The PDK used here is ASAP7 with modified .lib files: the timing, capacitance and power values were changed, while the .lef, .gds and wire RC files are unchanged. All results below are for the modified .lib, and differ from what the original PDK gives.

==> src/rtl/adder_64b_pkg.sv <==
// Shared constants and carry-lookahead helpers for the 64-bit adder/subtractor.
package adder_64b_pkg;

  localparam int unsigned XLEN = 64;

  // ALU op encoding for the add/sub select.
  localparam logic AluOpAdd = 1'b0;
  localparam logic AluOpSub = 1'b1;

  // Lookahead carries into positions 1..3 of a 4-wide g/p group, given carry-in c.
  function automatic logic [2:0] la_carries(input logic [3:0] g, input logic [3:0] p,
                                            input logic c);
    logic [2:0] cy;
    cy[0] = g[0] | (p[0] & c);
    cy[1] = g[1] | (p[1] & g[0]) | (p[1] & p[0] & c);
    cy[2] = g[2] | (p[2] & g[1]) | (p[2] & p[1] & g[0]) | (p[2] & p[1] & p[0] & c);
    return cy;
  endfunction

  // Group generate of a 4-wide g/p group.
  function automatic logic la_group_g(input logic [3:0] g, input logic [3:0] p);
    return g[3] | (p[3] & g[2]) | (p[3] & p[2] & g[1]) | (p[3] & p[2] & p[1] & g[0]);
  endfunction

endpackage

==> src/rtl/adder_64b_cla16.sv <==
// 16-bit carry-lookahead adder built from four 4-bit lookahead groups.
// Exposes block generate/propagate for a higher lookahead level.
module adder_64b_cla16
  import adder_64b_pkg::*;
(
  input  logic [15:0] a,
  input  logic [15:0] b,
  input  logic        c_in,
  output logic [15:0] s,
  output logic        g,
  output logic        p
);

  logic [15:0] bit_g, bit_p, bit_c;
  logic [3:0]  grp_g, grp_p, grp_c;

  always_comb begin
    bit_g = a & b;
    bit_p = a ^ b;
    for (int k = 0; k < 4; k++) begin
      grp_g[k] = la_group_g(bit_g[4*k +: 4], bit_p[4*k +: 4]);
      grp_p[k] = &bit_p[4*k +: 4];
    end
    grp_c = {la_carries(grp_g, grp_p, c_in), c_in};
    for (int k = 0; k < 4; k++) begin
      bit_c[4*k +: 4] = {la_carries(bit_g[4*k +: 4], bit_p[4*k +: 4], grp_c[k]), grp_c[k]};
    end
    s = bit_p ^ bit_c;
    g = la_group_g(grp_g, grp_p);
    p = &grp_p;
  end

endmodule

==> src/rtl/adder_64b.sv <==
// Registered 64-bit add/subtract: {c_o, s} = a + (sub ? ~b : b) + sub, one cycle latency.
module adder_64b
  import adder_64b_pkg::*;
(
  input  logic            clk,
  input  logic            rst_n,
  input  logic [XLEN-1:0] a,
  input  logic [XLEN-1:0] b,
  input  logic            sub,
  output logic [XLEN-1:0] s,
  output logic            c_o
);

  logic [XLEN-1:0] b_eff, sum_d, s_q;
  logic            c_in, c_d, c_q;
  logic [3:0]      blk_g, blk_p, blk_c;

  assign b_eff = (sub == AluOpAdd) ? b : ~b;
  assign c_in  = (sub == AluOpSub);

  for (genvar i = 0; i < 4; i++) begin : g_blk
    adder_64b_cla16 u_cla16 (
      .a    (a[16*i +: 16]),
      .b    (b_eff[16*i +: 16]),
      .c_in (blk_c[i]),
      .s    (sum_d[16*i +: 16]),
      .g    (blk_g[i]),
      .p    (blk_p[i])
    );
  end

  // Second-level lookahead across the four 16-bit blocks.
  always_comb begin
    blk_c = {la_carries(blk_g, blk_p, c_in), c_in};
    c_d   = la_group_g(blk_g, blk_p) | (&blk_p & c_in);
  end

  always_ff @(posedge clk or negedge rst_n) begin
    if (!rst_n) begin
      s_q <= '0;
      c_q <= 1'b0;
    end else begin
      s_q <= sum_d;
      c_q <= c_d;
    end
  end

  assign s   = s_q;
  assign c_o = c_q;

endmodule

==> config.mk <==
export PLATFORM = asap7
export DESIGN_NAME = adder_64b
export DESIGN_NICKNAME = d
export VERILOG_FILES = /design/src/rtl/adder_64b_pkg.sv /design/src/rtl/adder_64b_cla16.sv /design/src/rtl/adder_64b.sv
export SDC_FILE = /design/constraint.sdc
export NUM_CORES = 1
export LEC_CHECK = 0
export ABC_AREA = 1
export BC_NLDM_LIB_FILES = /design/modified/asap7sc7p5t_AO_RVT_FF_nldm_211120.lib /design/modified/asap7sc7p5t_INVBUF_RVT_FF_nldm_220122.lib /design/modified/asap7sc7p5t_OA_RVT_FF_nldm_211120.lib /design/modified/asap7sc7p5t_SIMPLE_RVT_FF_nldm_211120.lib /design/modified/asap7sc7p5t_SEQ_RVT_FF_nldm_220123.lib
export BUFFER_PORTS_ARGS = -buffer_cell BUFx2_ASAP7_75t_R
export CAP_MARGIN = 15
export CORE_ASPECT_RATIO = 1.4
export CORE_MARGIN = 1
export CORE_UTILIZATION = 55
export CORNER = BC
export CTS_CLUSTER_SIZE = 24
export DETAILED_ROUTE_END_ITERATION = 16
export PLACE_DENSITY = 0.81
export SYNTH_ARGS = -nofsm -noshare
export SYNTH_HDL_FRONTEND = slang
export SYNTH_SLANG_ARGS = --single-unit
==> constraint.sdc <==
# times in ps, capacitances in fF
create_clock -name clk -period 355 [get_ports clk]
set_clock_uncertainty 20 [all_clocks]
set_input_delay 0 -clock clk [delete_from_list [all_inputs] [get_ports clk]]
set_output_delay 0 -clock clk [all_outputs]
set_load 2 [all_outputs]
==> asap7_excerpts/config.mk <==
# Excerpt of asap7/config.mk
# The design's config.mk overrides what is set with ?=.
export DONT_USE_CELLS          = *x1p*_ASAP7* *xp*_ASAP7*
export DONT_USE_CELLS          += SDF* ICG*
export IO_PLACER_H             ?= M4
export IO_PLACER_V             ?= M5
export MIN_ROUTING_LAYER       ?= M2
export MIN_CLK_ROUTING_LAYER   ?= M4
export MAX_ROUTING_LAYER       ?= M7
==> asap7_excerpts/tech.lef <==
# Excerpt of asap7/lef/asap7_tech_1x_201209.lef
LAYER M1
  TYPE ROUTING ;
  DIRECTION VERTICAL ;
  PITCH 0.036 ;
  WIDTH 0.018 ;
END M1
LAYER M2
  TYPE ROUTING ;
  DIRECTION HORIZONTAL ;
  WIDTH 0.018 ;
  PITCH 0.045 0.036 ;
END M2
LAYER M3
  TYPE ROUTING ;
  DIRECTION VERTICAL ;
  PITCH 0.036 ;
  WIDTH 0.018 ;
END M3
LAYER M4
  TYPE ROUTING ;
  DIRECTION HORIZONTAL ;
  PITCH 0.048 ;
  WIDTH 0.024 ;
END M4
LAYER M5
  TYPE ROUTING ;
  DIRECTION VERTICAL ;
  PITCH 0.048 ;
  WIDTH 0.024 ;
END M5
LAYER M6
  TYPE ROUTING ;
  DIRECTION HORIZONTAL ;
  PITCH 0.064 ;
  WIDTH 0.032 ;
END M6
LAYER M7
  TYPE ROUTING ;
  DIRECTION VERTICAL ;
  PITCH 0.064 ;
  WIDTH 0.032 ;
  TYPE ROUTING ;
  DIRECTION VERTICAL ;
END M7
# Excerpt of asap7/lef/asap7sc7p5t_28_R_1x_220121a.lef
SITE asap7sc7p5t
  CLASS CORE ;
  SIZE 0.054 BY 0.270 ;
END asap7sc7p5t
==> asap7_excerpts/setRC.tcl <==
# Excerpt of asap7/setRC.tcl
# kohm/um and fF/um, for estimates until the routed wires are extracted.
set_layer_rc -layer M2 -resistance 4.62311E-02 -capacitance 1.84542E-01
set_layer_rc -layer M3 -resistance 3.63251E-02 -capacitance 1.53955E-01
set_layer_rc -layer M4 -resistance 2.03083E-02 -capacitance 1.89434E-01
set_layer_rc -layer M5 -resistance 1.93005E-02 -capacitance 1.71593E-01
set_layer_rc -layer M6 -resistance 1.18619E-02 -capacitance 1.76146E-01
set_layer_rc -layer M7 -resistance 1.25311E-02 -capacitance 1.47030E-01
set_wire_rc -signal -resistance 3.23151E-02 -capacitance 1.73323E-01
set_wire_rc -clock -resistance 5.13971E-02 -capacitance 1.44549E-01
==> asap7_excerpts/modified/cells.lib <==
/* modified .lib (not the original values) */
/* Excerpt of the modified library that the flow read. It holds, for a selection of cell families,
   the type with the most total area after synthesis of the first run. Some cells of the worst setup
   path after synthesis of the first run are included. Some of that path's arcs have their delay
   table, with only the index points near the path's slews and loads. Of an arc's conditions, only
   those that set its delay on the path are kept. Further tables are examples, with their first few
   index points only. Units and nominal conditions, the same in each file, are given once. Other
   cells, attributes and tables are omitted. */
/* /design/modified/asap7sc7p5t_AO_RVT_FF_nldm_211120.lib (modified) */
library (asap7sc7p5t_AO_RVT_FF_nldm_211120) {
  delay_model : table_lookup;
  capacitive_load_unit (1,ff);
  leakage_power_unit : "1pW";
  time_unit : "1ps";
  voltage_unit : "1V";
  input_threshold_pct_fall : 50;
  input_threshold_pct_rise : 50;
  nom_voltage : 0.77;
  output_threshold_pct_fall : 50;
  output_threshold_pct_rise : 50;
  slew_lower_threshold_pct_fall : 10;
  slew_lower_threshold_pct_rise : 10;
  slew_upper_threshold_pct_fall : 90;
  slew_upper_threshold_pct_rise : 90;
  lu_table_template (delay_template_7x7_x1) {
    variable_1 : input_net_transition;
    variable_2 : total_output_net_capacitance;
  }
  power_lut_template (power_template_7x7_x1) {
    variable_1 : input_transition_time;
    variable_2 : total_output_net_capacitance;
  }
  cell (AOI21x1_ASAP7_75t_R) {
    area : 0.11664;
    leakage_power () {
      value : 58.1707;
    }
    pin (Y) {
      direction : output;
      function : "(!A1 * !B) + (!A2 * !B)";
      max_capacitance : 23.04;
      timing () {
        related_pin : "A2";
        timing_sense : negative_unate;
        timing_type : combinational;
        cell_rise (delay_template_7x7_x1) {
          index_1 ("5, 10");
          index_2 ("0.72, 1.44, 2.88");
          values ( \
            "3.63646, 4.53021, 6.30677", \
            "4.21222, 5.11814, 6.89318" \
          );
        }
      }
      internal_power () {
        related_pin : "B";
        when : "(!A1 * !A2)";
        rise_power (power_template_7x7_x1) {
          index_1 ("5, 10");
          index_2 ("0.36, 0.72");
          values ( \
            "0.240352, 0.243891", \
            "0.236307, 0.23827" \
          );
        }
      }
    }
    pin (A1) {
      direction : input;
      capacitance : 0.905047;
    }
    pin (A2) {
      direction : input;
      capacitance : 0.795532;
    }
    pin (B) {
      direction : input;
      capacitance : 0.906383;
    }
  }
}
/* /design/modified/asap7sc7p5t_INVBUF_RVT_FF_nldm_220122.lib (modified) */
library (asap7sc7p5t_INVBUF_RVT_FF_nldm_211120) {
  lu_table_template (delay_template_7x7_x1) {
    variable_1 : input_net_transition;
    variable_2 : total_output_net_capacitance;
  }
  cell (BUFx12f_ASAP7_75t_R) {
    area : 0.26244;
    leakage_power () {
      value : 349.646;
    }
    pin (Y) {
      direction : output;
      function : "A";
      max_capacitance : 368.64;
      timing () {
        related_pin : "A";
        timing_sense : positive_unate;
        timing_type : combinational;
        cell_rise (delay_template_7x7_x1) {
          index_1 ("5, 10, 20");
          index_2 ("11.52, 23.04, 46.08");
          values ( \
            "8.17734, 10.1063, 13.6158", \
            "9.08724, 11.0145, 14.5275", \
            "10.593, 12.5284, 16.0492" \
          );
        }
      }
    }
    pin (A) {
      direction : input;
      capacitance : 2.26352;
    }
  }
  cell (INVx1_ASAP7_75t_R) {
    area : 0.04374;
    leakage_power () {
      value : 20.222;
    }
    pin (Y) {
      direction : output;
      function : "!A";
      max_capacitance : 46.08;
      timing () {
        related_pin : "A";
        timing_sense : negative_unate;
        timing_type : combinational;
        cell_fall (delay_template_7x7_x1) {
          index_1 ("5, 10, 20");
          index_2 ("1.44, 2.88, 5.76");
          values ( \
            "3.82727, 5.83761, 9.83952", \
            "4.76203, 6.82182, 10.7848", \
            "6.09612, 8.61534, 12.7495" \
          );
        }
      }
    }
    pin (A) {
      direction : input;
      capacitance : 0.567484;
    }
  }
}
/* /design/modified/asap7sc7p5t_OA_RVT_FF_nldm_211120.lib (modified) */
library (asap7sc7p5t_OA_RVT_FF_nldm_211120) {
  lu_table_template (delay_template_7x7_x1) {
    variable_1 : input_net_transition;
    variable_2 : total_output_net_capacitance;
  }
  cell (OA21x2_ASAP7_75t_R) {
    area : 0.10206;
    leakage_power () {
      value : 58.0126;
    }
    pin (Y) {
      direction : output;
      function : "(A1 * B) + (A2 * B)";
      max_capacitance : 92.16;
      timing () {
        related_pin : "A1";
        timing_sense : positive_unate;
        timing_type : combinational;
        cell_rise (delay_template_7x7_x1) {
          index_1 ("5, 10, 20");
          index_2 ("1.44, 2.88");
          values ( \
            "13.8865, 16.1333", \
            "15.184, 17.4314", \
            "17.6718, 19.896" \
          );
        }
      }
    }
    pin (A1) {
      direction : input;
      capacitance : 0.674009;
    }
    pin (A2) {
      direction : input;
      capacitance : 0.706854;
    }
    pin (B) {
      direction : input;
      capacitance : 0.69359;
    }
  }
}
/* /design/modified/asap7sc7p5t_SIMPLE_RVT_FF_nldm_211120.lib (modified) */
library (asap7sc7p5t_SIMPLE_RVT_FF_nldm_250407) {
  lu_table_template (delay_template_7x7) {
    variable_1 : input_net_transition;
    variable_2 : total_output_net_capacitance;
  }
  power_lut_template (power_template_7x7) {
    variable_1 : input_transition_time;
    variable_2 : total_output_net_capacitance;
  }
  cell (AND2x2_ASAP7_75t_R) {
    area : 0.08748;
    cell_leakage_power : 42.0392;
    leakage_power () {
      value : 42.0392;
    }
    pin (Y) {
      direction : output;
      function : "(A * B)";
      max_capacitance : 92.16;
      timing () {
        related_pin : "B";
        timing_sense : positive_unate;
        timing_type : combinational;
        cell_rise (delay_template_7x7) {
          index_1 ("5, 10");
          index_2 ("1.44, 2.88");
          values ( \
            "10.1868, 11.9448", \
            "11.2052, 12.9555" \
          );
        }
      }
    }
    pin (A) {
      direction : input;
      capacitance : 0.435456;
    }
    pin (B) {
      direction : input;
      capacitance : 0.444298;
    }
  }
  cell (FAx1_ASAP7_75t_R) {
    area : 0.20412;
    cell_leakage_power : 127.978;
    leakage_power () {
      value : 127.978;
    }
    pin (CON) {
      direction : output;
      function : "(!A * !B) + (!A * !CI) + (!B * !CI)";
      max_capacitance : 46.08;
      timing () {
        related_pin : "B";
        timing_sense : negative_unate;
        timing_type : combinational;
        when : "(A * !CI)";
        cell_fall (delay_template_7x7) {
          index_1 ("10, 20, 40, 80");
          index_2 ("1.44, 2.88");
          values ( \
            "14.1324, 19.1595", \
            "16.6171, 21.6891", \
            "20.9114, 26.7322", \
            "26.4122, 34.0147" \
          );
        }
      }
    }
    pin (SN) {
      direction : output;
      function : "(A * B * !CI) + (A * !B * CI) + (!A * B * CI) + (!A * !B * !CI)";
      max_capacitance : 46.08;
    }
    pin (A) {
      direction : input;
      capacitance : 1.67549;
    }
    pin (B) {
      direction : input;
      capacitance : 1.83842;
    }
    pin (CI) {
      direction : input;
      capacitance : 1.35406;
    }
  }
  cell (NAND2x1_ASAP7_75t_R) {
    area : 0.08748;
    cell_leakage_power : 36.5114;
    leakage_power () {
      value : 36.5114;
    }
    pin (Y) {
      direction : output;
      function : "(!A) + (!B)";
      max_capacitance : 46.08;
      timing () {
        related_pin : "B";
        timing_sense : negative_unate;
        timing_type : combinational;
        cell_rise (delay_template_7x7) {
          index_1 ("5, 10");
          index_2 ("1.44, 2.88");
          values ( \
            "4.82101, 7.12078", \
            "5.75151, 8.05632" \
          );
        }
      }
    }
    pin (A) {
      direction : input;
      capacitance : 1.14372;
    }
    pin (B) {
      direction : input;
      capacitance : 1.14538;
    }
  }
  cell (NOR2x1_ASAP7_75t_R) {
    area : 0.08748;
    cell_leakage_power : 24.3126;
    leakage_power () {
      value : 24.3126;
    }
    pin (Y) {
      direction : output;
      function : "(!A * !B)";
      max_capacitance : 46.08;
      timing () {
        related_pin : "B";
        timing_sense : negative_unate;
        timing_type : combinational;
        cell_fall (delay_template_7x7) {
          index_1 ("5, 10, 20");
          index_2 ("0.72, 1.44, 2.88");
          values ( \
            "2.82465, 3.71811, 5.41989", \
            "3.47593, 4.44544, 6.16381", \
            "4.31704, 5.59898, 7.64905" \
          );
        }
      }
      internal_power () {
        related_pin : "B";
        rise_power (power_template_7x7) {
          index_1 ("5, 10, 20");
          index_2 ("0.72, 1.44");
          values ( \
            "0.279733, 0.286198", \
            "0.272545, 0.277907", \
            "0.271275, 0.273996" \
          );
        }
      }
    }
    pin (A) {
      direction : input;
      capacitance : 1.15481;
    }
    pin (B) {
      direction : input;
      capacitance : 1.17044;
    }
  }
  cell (OR2x2_ASAP7_75t_R) {
    area : 0.08748;
    cell_leakage_power : 53.3995;
    leakage_power () {
      value : 53.3995;
    }
    pin (Y) {
      direction : output;
      function : "(A) + (B)";
      max_capacitance : 92.16;
      timing () {
        related_pin : "B";
        timing_sense : positive_unate;
        timing_type : combinational;
        cell_fall (delay_template_7x7) {
          index_1 ("5, 10, 20");
          index_2 ("1.44, 2.88");
          values ( \
            "8.1125, 9.33615", \
            "8.85785, 10.0837", \
            "10.3725, 11.5914" \
          );
        }
      }
    }
    pin (A) {
      direction : input;
      capacitance : 0.574119;
    }
    pin (B) {
      direction : input;
      capacitance : 0.572042;
    }
  }
  cell (TIEHIx1_ASAP7_75t_R) {
    area : 0.04374;
    cell_leakage_power : 0.527556;
    leakage_power () {
      value : 0.527556;
    }
    pin (H) {
      direction : output;
      function : "1";
    }
  }
  cell (XNOR2x2_ASAP7_75t_R) {
    area : 0.16038;
    pin (Y) {
      direction : output;
      function : "(A * B) + (!A * !B)";
      max_capacitance : 92.16;
      timing () {
        related_pin : "A";
        timing_sense : non_unate;
        timing_type : combinational;
        cell_rise (delay_template_7x7) {
          index_1 ("20, 40, 80");
          index_2 ("1.44, 2.88, 5.76");
          values ( \
            "14.826, 16.2333, 18.7612", \
            "16.6303, 18.0375, 20.5643", \
            "19.226, 20.6365, 23.1666" \
          );
        }
      }
    }
    pin (A) {
      direction : input;
      capacitance : 0.963194;
    }
    pin (B) {
      direction : input;
      capacitance : 0.902763;
    }
  }
  cell (XOR2x2_ASAP7_75t_R) {
    area : 0.16038;
    cell_leakage_power : 146.68;
    leakage_power () {
      value : 146.68;
    }
    pin (Y) {
      direction : output;
      function : "(A * !B) + (!A * B)";
      max_capacitance : 92.16;
    }
    pin (A) {
      direction : input;
      capacitance : 0.886285;
    }
    pin (B) {
      direction : input;
      capacitance : 0.962749;
    }
  }
}
/* /design/modified/asap7sc7p5t_SEQ_RVT_FF_nldm_220123.lib (modified) */
library (asap7sc7p5t_SEQ_RVT_FF_nldm_220123) {
  lu_table_template (delay_template_7x7) {
    variable_1 : input_net_transition;
    variable_2 : total_output_net_capacitance;
  }
  power_lut_template (passive_power_template_7x1) {
    variable_1 : input_transition_time;
  }
  cell (DFFASRHQNx1_ASAP7_75t_R) {
    area : 0.37908;
    leakage_power () {
      value : 101.056;
    }
    pin (QN) {
      direction : output;
      function : "IQN";
      max_capacitance : 46.08;
      timing () {
        related_pin : "CLK";
        timing_sense : non_unate;
        timing_type : rising_edge;
        cell_rise (delay_template_7x7) {
          index_1 ("5, 10, 20");
          index_2 ("0.72, 1.44");
          values ( \
            "24.383, 26.714", \
            "25.3829, 27.7207", \
            "27.1701, 29.5081" \
          );
        }
      }
    }
    pin (CLK) {
      direction : input;
      capacitance : 0.452837;
      internal_power () {
        when : "(!D * !RESETN * !SETN * !QN)";
        rise_power (passive_power_template_7x1) {
          index_1 ("5, 10");
          values ( \
            "0.17394, 0.171423" \
          );
        }
      }
    }
    pin (D) {
      direction : input;
      capacitance : 0.561086;
    }
    pin (RESETN) {
      direction : input;
      capacitance : 0.722618;
    }
    pin (SETN) {
      direction : input;
      capacitance : 1.04801;
    }
    ff (IQN,IQNN) {
      clear : "!SETN";
      clocked_on : "CLK";
      next_state : "!D";
      preset : "!RESETN";
    }
  }
}
# results with the modified .lib
**The excerpt's cells in the synthesized netlist of the first run**

Cells by type:

| cell type | count | area (um^2) |
|---|---|---|
| DFFASRHQNx1 | 65 | 24.640 |
| NOR2x1 | 210 | 18.371 |
| AOI21x1 | 130 | 15.163 |
| INVx1 | 314 | 13.734 |
| NAND2x1 | 97 | 8.486 |
| XOR2x2 | 44 | 7.057 |
| XNOR2x2 | 30 | 4.811 |
| FAx1 | 18 | 3.674 |
| BUFx12f | 10 | 2.624 |
| AND2x2 | 23 | 2.012 |
| OA21x2 | 7 | 0.714 |
| OR2x2 | 2 | 0.175 |
| TIEHIx1 | 1 | 0.044 |
| types not in the excerpt (19) | 85 | 12.058 |
| total | 1,036 | 113.564 |

**Worst setup path after synthesis of the first run, arc by arc**

Ideal clock, no wire load.

- Path kind: input-to-reg
- Input arrival: 0.0 ps

Arc by arc:

| cell type | pins | edges | input transition (ps) | fanout | output load (fF) | cell delay (ps) |
|---|---|---|---|---|---|---|
| BUFx12f | A->Y | rise->rise | 0.0 | 10 | 18.42 | 8.4 |
| INVx5 | A->Y | rise->fall | 8.6 | 8 | 10.08 | 5.3 |
| BUFx12f | A->Y | fall->fall | 7.4 | 10 | 10.31 | 8.6 |
| OR2x2 | B->Y | fall->fall | 5.3 | 1 | 0.80 | 7.6 |
| AOI21x1 | A2->Y | fall->rise | 3.2 | 3 | 2.64 | 5.8 |
| NOR2x1 | B->Y | rise->fall | 9.8 | 2 | 2.11 | 5.2 |
| NAND2x1 | B->Y | fall->rise | 7.4 | 2 | 2.31 | 6.7 |
| NOR2x1 | B->Y | rise->fall | 10.9 | 2 | 2.26 | 5.5 |
| NAND2x1 | A->Y | fall->rise | 7.6 | 2 | 1.56 | 6.4 |
| AND2x2 | B->Y | rise->rise | 8.5 | 1 | 0.57 | 9.8 |
| INVx1 | A->Y | rise->fall | 4.1 | 2 | 2.28 | 4.8 |
| FAx1 | B->CON | fall->rise | 7.5 | 1 | 1.84 | 18.3 |
| FAx1 | B->CON | rise->fall | 30.8 | 1 | 1.84 | 20.5 |
| FAx1 | B->CON | fall->rise | 26.1 | 1 | 0.96 | 18.9 |
| XNOR2x2 | A->Y | rise->rise | 25.3 | 1 | 0.56 | 14.4 |

- Arrival time: 146.3 ps
- Data required time: 325.5 ps
- Path slack: 179.1 ps

# results with the modified .lib
==> out/summary.md, run 1 <==
## Drt
• **Routed wire per std cell** 1.73 µm
• **iteration-0 DRC count of the detailed router** 140
• **vias per cell** 5.79
• **detailed-routing iteration count for the pre-antenna-repair pass** 4
• **number of vias after detailed routing** 11.5k
• **number of DRC violations after detailed routing** 0
• **total length of routed wires** 3450 µm
• **post-route antenna net violation count** 0

## Yosys
• **cell area after synthesis** 114 µm²
• **library cells used by synthesis** 32
• **FF+latch count, synth** 65
• **Yosys warning total** 1
• **sequential element share of the synthesized area** 0.217
• **syn avg cell area** 0.110 µm²
• **Post-Syn Instances** 1,036

## Critical path
• **worst setup path start** sub
• **Worst setup EP type** flop
• **arrival time at the worst endpoint** 267 ps
• **slowest cell on the critical path** FAx1_ASAP7_75t_R
• **maximum net fanout on the critical path** 35
• **Crit. path cell count** 23
• **cell occurring most often along the worst timing path** BUFx2_ASAP7_75t_R
• **WP data required** 353 ps
• **cell family with most CP delay** buffers and inverters
• **category of the most critical setup path** input port to flop
• **capture point of the worst path** s[10]$_DFF_PN0_
• **cells along the critical path** BUFx2 -> INVx5 -> NAND2x1 -> BUFx2 -> AOI21x1 -> BUFx2 -> NOR2x1 -> BUFx2 -> INVx1 -> NOR2x1 -> AOI21x1 -> INVx1 -> AOI21x1 -> AND2x2 -> INVx1 -> FAx1 -> FAx1 -> FAx1 -> BUFx2 -> BUFx2 -> BUFx2 -> INVx1 -> BUFx2
• **delay of the slowest critical-path stage** 33 ps
• **buffer and inverter count on the worst path** 13
• **critical path launch point type** input port

## Power
• **maximum VDD drop** 2810 µV
• **cell leakage power** 0.0655 µW
• **proportion of power drawn by flip-flops and latches** 0.176
• **internal power contribution** 596 µW
• **sum of internal, switching and leakage power** 1210 µW
• **switching part of the total power** 0.506
• **power per unit of standard cell area** 6910 nW/µm²
• **clock network power share** 0.140
• **fraction of power consumed by combinational cells** 0.685
• **switching power** 611 µW

## Clocking
• **CTS tree** done
• **clock transition at the register clock pins on the worst setup and hold paths after CTS** 10 ps
• **H-tree level count** 3
• **buffer levels on the longest clock path** 2
• **root buffer selected by CTS** BUFx4_ASAP7_75t_R
• **# clock sinks** 65
• **Inserted Clock Buffers** 9

## Layout
• **final net count** 2,010
• **count of non-filler cells in the finished layout** 1,990
• **core utilization of the finished layout** 0.863
• **area grow syn2layout** 53.8%
• **ratio of cells with drive above 1 in the final layout** 0.492
• **ANT cells** 0
• **Filler cells** 764

## Placed design
• **HPWL Detailed** 1730 µm
• **IO Port Bufs** 195
• **cell total after placement** 1,407
• **RD Place Congestion** 0.553

## Global route
• **wire length of the first global-routing pass** 4160 µm
• **maximum number of pins on one net before global-route repair** 66
• **GRT Util Overall** 0.119
• **vias in the first global route** 9,913
• **total congestion overflow** 0

## Timing
• **final total negative setup slack** 0 ps
• **RSZ-0062 raised after global routing** false
• **Worst Tran Pin Value** 116 ps
• **count of pins over their slew limit** 0
• **Max Clock Freq** 3.72 GHz
• **final critical-path required period** 269 ps
• **final critical-path share of the clock period** 0.757
• **Final Hold Violating Endpoints** 1
• **worst slew margin relative to its limit** 0.636
• **post-route worst hold slack** -0.493 ps
• **Final Setup Violations** 0

## Floorplanning
• **chip width** 14.1 µm
• **Placement Rows** 62
• **Core Region** 202 µm²
• **full die area** 269 µm²
• **effective utilization at floorplan** 0.561
• **IO Count** 196
• **die height** 19.0 µm

## Run status
• **status** finished, violations left
• **violated checks** negative hold slack

## Job
• **max-capacitance violation count** 0

## Worst hold path
• **worst hold path class** input port to flop

## worst min-delay path, stage by stage
cell	delay [ps]
BUFx2_ASAP7_75t_R	6
BUFx2_ASAP7_75t_R	7
BUFx2_ASAP7_75t_R	8
FAx1_ASAP7_75t_R	9
BUFx2_ASAP7_75t_R	8
BUFx2_ASAP7_75t_R	7
INVx1_ASAP7_75t_R	2
BUFx2_ASAP7_75t_R	7
## cells by family after synthesis
family                   after synthesis  share of synthesized area
adder cells (fa/ha/maj)               20                     0.0347
other                                  1                   0.000385
XOR/XNOR                              94                      0.135
AO/OA/AOI/OAI                        163                      0.178
flip-flops                            65                      0.217
buffers and inverters                343                      0.159
AND/OR/NAND/NOR                      350                      0.276
## sequential cells by signal, summed over array words and instances (netlist names)
register  count
c_o           1
s            64
## power groups by stage
stage | clock [µW] | sequential, µW | combinational [µW]
6_report | 168 | 212 | 826
3_3_place_gp | 0 | 211 | 594
5_1_grt | 177 | 216 | 866
3_5_place_dp | 0 | 211 | 600
2_1_floorplan | 0 | 208 | 473
4_1_cts | 169 | 209 | 697
## Yosys cell counts
cell | count | area share
AND2x2_ASAP7_75t_R | 23 | 0.018
AND2x4_ASAP7_75t_R | 5 | 0.0064
AND3x1_ASAP7_75t_R | 5 | 0.0039
AO21x1_ASAP7_75t_R | 2 | 0.0015
AO221x1_ASAP7_75t_R | 1 | 0.0013
AOI211x1_ASAP7_75t_R | 14 | 0.022
AOI21x1_ASAP7_75t_R | 130 | 0.13
AOI221x1_ASAP7_75t_R | 5 | 0.0090
AOI22x1_ASAP7_75t_R | 2 | 0.0026
BUFx12f_ASAP7_75t_R | 10 | 0.023
BUFx2_ASAP7_75t_R | 1 | 0.00064
BUFx4f_ASAP7_75t_R | 2 | 0.0021
BUFx6f_ASAP7_75t_R | 4 | 0.0051
DFFASRHQNx1_ASAP7_75t_R | 65 | 0.22
FAx1_ASAP7_75t_R | 18 | 0.032
INVx1_ASAP7_75t_R | 314 | 0.12
INVx2_ASAP7_75t_R | 10 | 0.0051
INVx3_ASAP7_75t_R | 1 | 0.00064
INVx5_ASAP7_75t_R | 1 | 0.00090
MAJx2_ASAP7_75t_R | 2 | 0.0023
NAND2x1_ASAP7_75t_R | 97 | 0.075
NAND2x2_ASAP7_75t_R | 4 | 0.0051
NOR2x1_ASAP7_75t_R | 210 | 0.16
NOR2x2_ASAP7_75t_R | 4 | 0.0051
OA211x2_ASAP7_75t_R | 2 | 0.0021
OA21x2_ASAP7_75t_R | 7 | 0.0063
OR2x2_ASAP7_75t_R | 2 | 0.0015
TIEHIx1_ASAP7_75t_R | 1 | 0.00039
XNOR2x1_ASAP7_75t_R | 6 | 0.0092
XNOR2x2_ASAP7_75t_R | 30 | 0.042
XOR2x1_ASAP7_75t_R | 14 | 0.022
XOR2x2_ASAP7_75t_R | 44 | 0.062
## stage by stage
step | hold WS, ps | setup WS (ps) | area [µm²]
after detailed placement | -6.95 | 122 | 131
after global routing | -0.834 | 84.1 | 175
after global placement | -6.93 | 125 | 131
final | -0.493 | 86.2 | 175
after CTS | -29.2 | 128 | 155
after floorplan | -31.2 | 179 | 116
## layer usage
layer / wire length [µm] / vias up / global-route usage
M1: - / 4485 / -
M2: 885 / 6045 / 0.193
M3: 2030 / 796 / 0.291
M4: 336 / 188 / 0.0343
M5: 197 / 2 / 0.0509
M6: 0 / 2 / 0
M7: 3 / - / 0
## final cells by class
type / count / area (µm²) / share of cell area
clock buffer: 14 / 1.88 / 0.0108
clock inverter: 2 / 0.146 / 0.000835
inverter: 326 / 14.5 / 0.0830
multi-input combinational: 627 / 70.9 / 0.406
sequential: 65 / 24.6 / 0.141
tap: 124 / 3.62 / 0.0207
tie: 65 / 2.84 / 0.0163
timing repair buffer: 767 / 56.2 / 0.322
## placed cells by master, fill, tap and decap left out, types with 9 or more instances in the layout
cell	instances
TIEHIx1_ASAP7_75t_R	65
BUFx4_ASAP7_75t_R	9
FAx1_ASAP7_75t_R	18
DFFASRHQNx1_ASAP7_75t_R	65
INVx1_ASAP7_75t_R	314
NOR2x1_ASAP7_75t_R	210
XNOR2x2_ASAP7_75t_R	30
BUFx2_ASAP7_75t_R	762
XOR2x1_ASAP7_75t_R	14
NAND2x1_ASAP7_75t_R	97
AND2x2_ASAP7_75t_R	23
AOI211x1_ASAP7_75t_R	14
XOR2x2_ASAP7_75t_R	44
INVx2_ASAP7_75t_R	10
AOI21x1_ASAP7_75t_R	130
## worst min-delay path by stage
stage                     start               to  slack (ps)  depth (start not counted)
final                     a[14]  s[14]$_DFF_PN0_        -0.5                          8
after global routing      a[20]  s[20]$_DFF_PN0_        -0.8                          8
after CTS                  b[0]   s[0]$_DFF_PN0_         -29                          3
after detailed placement   a[0]   s[0]$_DFF_PN0_          -7                          2
after global placement     a[0]   s[0]$_DFF_PN0_          -7                          2
after floorplan           rst_n    c_o$_DFF_PN0_         -31                          0
## repair_timing
item	CTS	global route
gates resized for setup	0	0
setup buffers	0	0
hold endpoints to repair	130	128
hold buffers	290	277
Power figures use the tool's default switching activity.
==> inputs of run 2 (changes only) <==
- clock period: 355 -> 250 ps (I/O delays scaled with it)
# results with the modified .lib
==> run 2 against run 1 <==
Against the previous run: the flow now finishes without violations; sequential power increased by 43%; sequential cell count unchanged; combinational power increased by 42%; worst setup slack got worse by 62 ps; critical endpoint unchanged; highest routed layer is now M5.
==> out/summary.md, run 2 (synthesis results as in run 1) <==
## Run status
• **status** finished clean

## Layout
• **Filler cells** 738, -3.4%
• **ANT cells** 0, unchanged
• **commonest cells after routing, fill and taps aside** BUFx2_ASAP7_75t_R, INVx1_ASAP7_75t_R, NOR2x1_ASAP7_75t_R, AOI21x1_ASAP7_75t_R, NAND2x1_ASAP7_75t_R
• **area grow syn2layout** 53.2%
• **ratio of cells with drive above 1 in the final layout** 0.491, -0.00136
• **number of flip-flops in the largest register** 64, unchanged
• **final net count** 2,005, -0.25%
• **most frequent standard cell in the layout excluding fill and tap cells** BUFx2_ASAP7_75t_R
• **area used by multi-input combinational logic** 70.9 µm², unchanged
• **sequential cell area in the final layout** 24.6 µm², unchanged

## Floorplanning
• **die height** 19.0 µm, unchanged
• **Placement Rows** 62, unchanged
• **IO Count** 196, unchanged
• **Core Region** 202 µm², unchanged
• **full die area** 269 µm², unchanged
• **effective utilization at floorplan** 0.561, unchanged
• **chip width** 14.1 µm, unchanged

## Power
• **cell leakage power** 0.0650 µW, -0.67%
• **power per unit of standard cell area** 9710 nW/µm², +41%
• **maximum VDD drop** 3930 µV, +40%

## Placed design
• **HPWL Detailed** 1750 µm, +1.1%
• **IO Port Bufs** 195, unchanged
• **RD Place Congestion** 0.543, -1.7%

## Clocking
• **root buffer selected by CTS** BUFx4_ASAP7_75t_R
• **buffer levels on the longest clock path** 2, unchanged
• **buffers inserted during post-CTS setup optimization** 0, unchanged
• **Inserted Clock Buffers** 9, unchanged
• **number of gates resized after cts** 0, unchanged
• **CTS tree** done
• **hold-fix buffer count after cts** 292, +0.69%
• **H-tree level count** 3, unchanged
• **# clock sinks** 65, unchanged
• **clock transition at the register clock pins on the worst setup and hold paths after CTS** 9 ps, about the same

## Drt
• **vias per cell** 5.75, -0.63%
• **routed length on M2** 914 µm, +3.3%
• **number of vias after detailed routing** 11.4k, -0.88%
• **detailed-routing iteration count for the pre-antenna-repair pass** 4, unchanged
• **Routed wire per std cell** 1.73 µm, -0.36%
• **post-route antenna net violation count** 0, unchanged
• **iteration-0 DRC count of the detailed router** 181, +29%
• **number of DRC violations after detailed routing** 0, unchanged
• **total length of routed wires** 3430 µm, -0.61%
• **total M3 wirelength after detailed routing** 1980 µm, -2.6%
• **M4 WL post-DR** 336 µm, unchanged

## Timing
• **count of pins over their slew limit** 0, unchanged
• **worst slew margin relative to its limit** 0.740, +0.104
• **final critical-path share of the clock period** 0.905
• **Final Hold Violating Endpoints** 0, -1
• **final critical-path required period** 226 ps
• **Final Setup Violations** 0, unchanged
• **final total negative setup slack** 0 ps, unchanged
• **post-route worst hold slack** 0.728 ps, +1.22 ps
• **RSZ-0062 raised after global routing** false
• **Max Clock Freq** 4.42 GHz
• **Worst Tran Pin Value** 83.3 ps, -33.2 ps

## Critical path
• **maximum net fanout on the critical path** 12, -66%
• **WP data required** 248 ps, -105 ps
• **critical path launch point type** input port
• **category of the most critical setup path** input port to flop
• **arrival time at the worst endpoint** 224 ps, -43 ps
• **Worst setup EP type** flop

## Global route
• **maximum number of pins on one net before global-route repair** 66, unchanged
• **GRT Util Overall** 0.114, -0.00456
• **vias in the first global route** 9,758, -1.6%
• **total congestion overflow** 0, unchanged
• **wire length of the first global-routing pass** 4020 µm, -3.4%

## Job
• **max-capacitance violation count** 0, unchanged

## Worst hold path
• **startpoint of the lowest-slack hold path** a[48]
• **number of instances on the worst hold path** 7, -1
• **Hold Path Sink** s[49]$_DFF_PN0_
• **worst hold path class** input port to flop

==> run 2: changes by cell type in the layout (fill, tap and decap cells not counted) <==
cell	previous run	this run
BUFx3_ASAP7_75t_R	1	6
BUFx4f_ASAP7_75t_R	2	1
INVx3_ASAP7_75t_R	3	2
BUFx12f_ASAP7_75t_R	1	0
BUFx2_ASAP7_75t_R	762	758
BUFx6f_ASAP7_75t_R	4	1
==> run 2: final cells by class <==
cell class | instances | area share
clock buffers | 15 | 0.00989
repair buffers | 762 | 0.320
multi-input cells | 627 | 0.407
clock inverters | 1 | 0.000419
inverters | 326 | 0.0833
tie cells | 65 | 0.0163
flip-flops and latches | 65 | 0.142
well taps | 124 | 0.0208
==> run 2: worst max path at each step <==
| stage | from | to | slack (ps) | cells after the start |
|---|---|---|---|---|
| 6_report | sub | s[10]$_DFF_PN0_ | 24 | 21 |
| 5_1_grt | sub | s[10]$_DFF_PN0_ | 20 | 21 |
| 4_1_cts | sub | s[10]$_DFF_PN0_ | 58 | 19 |
| 3_5_place_dp | sub | s[11]$_DFF_PN0_ | 48 | 14 |
| 3_3_place_gp | sub | s[51]$_DFF_PN0_ | 50 | 17 |
| 2_1_floorplan | sub | s[11]$_DFF_PN0_ | 74 | 15 |
==> run 2: metrics by stage <==
step	cells	util	power (µW)	cell area, µm²	worst slack [ps]
after global placement	1409	0.649	1140	131	50.2
after global routing	1985	0.859	1760	174	20.4
after floorplan	1100	-	968	116	74.1
after CTS	1717	0.763	1510	154	57.9
final	1985	0.859	1690	174	23.8
after detailed placement	1409	0.649	1150	131	47.6
==> run 2: worst max-delay path, stage by stage <==
cell	delay, ps
BUFx2_ASAP7_75t_R	13
BUFx3_ASAP7_75t_R	18
XNOR2x1_ASAP7_75t_R	11
NOR2x1_ASAP7_75t_R	5
BUFx2_ASAP7_75t_R	8
NOR2x1_ASAP7_75t_R	3
BUFx2_ASAP7_75t_R	7
BUFx2_ASAP7_75t_R	8
NAND2x1_ASAP7_75t_R	7
NOR2x1_ASAP7_75t_R	6
NAND2x1_ASAP7_75t_R	6
AND2x2_ASAP7_75t_R	10
INVx1_ASAP7_75t_R	6
FAx1_ASAP7_75t_R	20
FAx1_ASAP7_75t_R	22
FAx1_ASAP7_75t_R	31
BUFx2_ASAP7_75t_R	10
BUFx2_ASAP7_75t_R	7
BUFx2_ASAP7_75t_R	7
INVx1_ASAP7_75t_R	3
BUFx2_ASAP7_75t_R	7
==> run 2: layer usage <==
metal  track usage  part of all wire
M2           0.193              0.27
M3           0.271              0.58
M4          0.0349             0.098
M5          0.0508             0.059
M6               0                 0
M7               0                 0
==> run 2: power by group <==
group / switching, µW / internal, µW / total (µW)
Sequential: 34.0 / 269 / 303
Combinational: 687 / 480 / 1170
Clock: 138 / 82.2 / 220
Total: 859 / 831 / 1690
==> inputs of run 3 (changes only) <==
- CTS_BUF_LIST: default -> BUFx8_ASAP7_75t_R
# results with the modified .lib
==> run 3 against run 2 <==
Against the previous run: the flow now finishes with violations (negative hold slack); final area down 3.6%; count of clock-buffer cells in the layout is 5 lower; core utilization fell by 3.1 points; non-clock buffer count shrank 89; highest routed layer unchanged; critical path depth up 1; sequential share of layout area is 0.52 points higher; worst setup slack improved by 9.5 ps; maximum frequency increased by 4.4%; via count down 5.6%; global-route usage is essentially flat; critical path type unchanged; critical endpoint unchanged; first-iteration DRC count decreased by 13%.
==> out/summary.md, run 3 (synthesis results as in run 1) <==
## Critical path
• **category of the most critical setup path** input port to flop
• **WP data required** 244 ps, -4 ps
• **delay of the slowest critical-path stage** 30 ps, about the same
• **critical path launch point type** input port
• **cell family with most CP delay** buffers and inverters
• **cell occurring most often along the worst timing path** BUFx2_ASAP7_75t_R
• **Worst setup EP type** flop
• **maximum net fanout on the critical path** 26, +14
• **cells along the critical path** BUFx2 -> INVx5 -> NAND2x1 -> BUFx2 -> AOI21x1 -> BUFx2 -> NOR2x1 -> BUFx2 -> INVx1 -> NOR2x1 -> AOI21x1 -> INVx1 -> AOI21x1 -> AND2x2 -> INVx1 -> FAx1 -> FAx1 -> FAx1 -> BUFx2 -> BUFx2 -> INVx1 -> BUFx2
• **worst setup path start** sub
• **buffer and inverter count on the worst path** 12, +1
• **arrival time at the worst endpoint** 210 ps, -14 ps
• **slowest cell on the critical path** FAx1_ASAP7_75t_R

## Timing
• **post-route worst hold slack** -0.176 ps, -0.904 ps
• **Final Setup Violations** 0, unchanged
• **final total negative setup slack** 0 ps, unchanged
• **Final Hold Violating Endpoints** 1, +1
• **count of pins over their slew limit** 0, unchanged
• **final critical-path share of the clock period** 0.867, -0.0382
• **RSZ-0062 raised after global routing** false
• **setup slack after layout** 33.3 ps, +9.54 ps
• **final critical-path required period** 217 ps, -9.54 ps
• **worst slew margin relative to its limit** 0.701, -0.0386
• **Max Clock Freq** 4.62 GHz, +4.4%
• **Worst Tran Pin Value** 95.6 ps, +12.4 ps

## Layout
• **ANT cells** 0, unchanged
• **core utilization of the finished layout** 0.828, -0.0307
• **area grow syn2layout** 47.7%
• **Filler cells** 784, +6.2%
• **commonest cells after routing, fill and taps aside** BUFx2_ASAP7_75t_R, INVx1_ASAP7_75t_R, NOR2x1_ASAP7_75t_R, AOI21x1_ASAP7_75t_R, NAND2x1_ASAP7_75t_R
• **ratio of cells with drive above 1 in the final layout** 0.463, -0.0273
• **most frequent standard cell in the layout excluding fill and tap cells** BUFx2_ASAP7_75t_R
• **number of flip-flops in the largest register** 64, unchanged
• **final net count** 1,916, -4.4%
• **count of non-filler cells in the finished layout** 1,896, -4.5%

## Drt
• **number of vias after detailed routing** 10.8k, -5.6%
• **iteration-0 DRC count of the detailed router** 157, -13%
• **vias per cell** 5.69, -1.1%
• **post-route antenna net violation count** 0, unchanged
• **detailed-routing iteration count for the pre-antenna-repair pass** 4, unchanged
• **total length of routed wires** 3080 µm, -10%
• **number of DRC violations after detailed routing** 0, unchanged
• **Routed wire per std cell** 1.62 µm, -6.1%

## Placed design
• **HPWL Detailed** 1750 µm, unchanged
• **minimum setup slack after placement** 47.6 ps, unchanged
• **IO Port Bufs** 195, unchanged
• **cell total after placement** 1,409, unchanged
• **RD Place Congestion** 0.543, unchanged

## Power
• **internal power contribution** 815 µW, -2.0%
• **maximum VDD drop** 4000 µV, +1.8%
• **power per unit of standard cell area** 9800 nW/µm², +0.88%
• **switching part of the total power** 0.505, -0.00368
• **fraction of power consumed by combinational cells** 0.672, -0.019
• **switching power** 829 µW, -3.4%
• **clock network power share** 0.144, +0.014
• **cell leakage power** 0.0625 µW, -3.9%
• **sum of internal, switching and leakage power** 1640 µW, -2.7%
• **proportion of power drawn by flip-flops and latches** 0.184, +0.005

## Run status
• **violated checks** negative hold slack
• **status** finished, violations left

## Clocking
• **# clock sinks** 65, unchanged
• **root buffer selected by CTS** BUFx8_ASAP7_75t_R
• **buffers inserted during post-CTS setup optimization** 0, unchanged
• **Inserted Clock Buffers** 9, unchanged
• **buffer levels on the longest clock path** 2, unchanged
• **CTS tree** done
• **H-tree level count** 3, unchanged
• **clock transition at the register clock pins on the worst setup and hold paths after CTS** 7 ps, -2 ps

## Floorplanning
• **die height** 19.0 µm, unchanged
• **effective utilization at floorplan** 0.561, unchanged
• **Core Region** 202 µm², unchanged
• **Placement Rows** 62, unchanged
• **chip width** 14.1 µm, unchanged
• **IO Count** 196, unchanged
• **full die area** 269 µm², unchanged

## Job
• **max-capacitance violation count** 0, unchanged

## Global route
• **maximum number of pins on one net before global-route repair** 66, unchanged
• **total congestion overflow** 0, unchanged
• **wire length of the first global-routing pass** 4040 µm, +0.40%
• **vias in the first global route** 9,737, -0.22%
• **GRT Util Overall** 0.114, +0.000359

## Worst hold path
• **worst hold path class** input port to flop
• **startpoint of the lowest-slack hold path** a[8]

==> run 3: cell count changes in the layout (fill, tap and decap cells not counted), sizes merged <==
cell / change
BUF: -94
INV: +5
==> run 3: worst min-delay path: stages <==
cell and delay, ps:
BUFx2_ASAP7_75t_R 6, BUFx2_ASAP7_75t_R 9, BUFx2_ASAP7_75t_R 9, FAx1_ASAP7_75t_R 9, BUFx2_ASAP7_75t_R 8, INVx1_ASAP7_75t_R 2, BUFx2_ASAP7_75t_R 7
==> run 3: cell type report <==
type | instances | area [µm²] | share of cell area
Clock inverter | 6 | 0.321 | 0.00191
Tie cell | 65 | 2.84 | 0.0169
Tap cell | 124 | 3.62 | 0.0216
Multi-Input combinational cell | 627 | 70.9 | 0.422
Clock buffer | 10 | 1.75 | 0.0104
Sequential cell | 65 | 24.6 | 0.147
Timing Repair Buffer | 673 | 49.2 | 0.293
Inverter | 326 | 14.5 | 0.0864
==> run 3: per-layer routing <==
metal,wire length (µm),GRT usage,share of wire
M2,836,0.195,0.27
M3,1770,0.272,0.58
M4,295,0.0354,0.096
M5,174,0.0490,0.057
M6,0,0,0
M7,0,0,0
==> run 3: power by group through the flow <==
stage	Clock, µW	Sequential, µW	Combinational (µW)
2_1_floorplan	0	296	672
5_1_grt	250	308	1160
3_5_place_dp	0	302	851
6_report	237	303	1100
4_1_cts	237	300	988
3_3_place_gp	0	301	841
==> run 3: per-stage QoR <==
stage	area [µm²]	hold WS, ps
2_1_floorplan	116	-31.2
3_3_place_gp	131	-6.99
3_5_place_dp	131	-6.89
4_1_cts	154	-25.2
5_1_grt	168	-0.132
6_report	168	-0.176
==> run 3: repair_timing <==
item                      CTS  global route
resized for setup           0             0
hold endpoints to repair  130           107
hold buffers              287           184
==> run 3: worst paths after layout <==
| path | end | cells past startpoint |
|---|---|---|
| setup / recovery | s[10]$_DFF_PN0_ | 22 |
| hold / removal | s[8]$_DFF_PN0_ | 7 |
| max in group asynchronous | c_o$_DFF_PN0_ | 7 |
| min in group asynchronous | s[16]$_DFF_PN0_ | 6 |
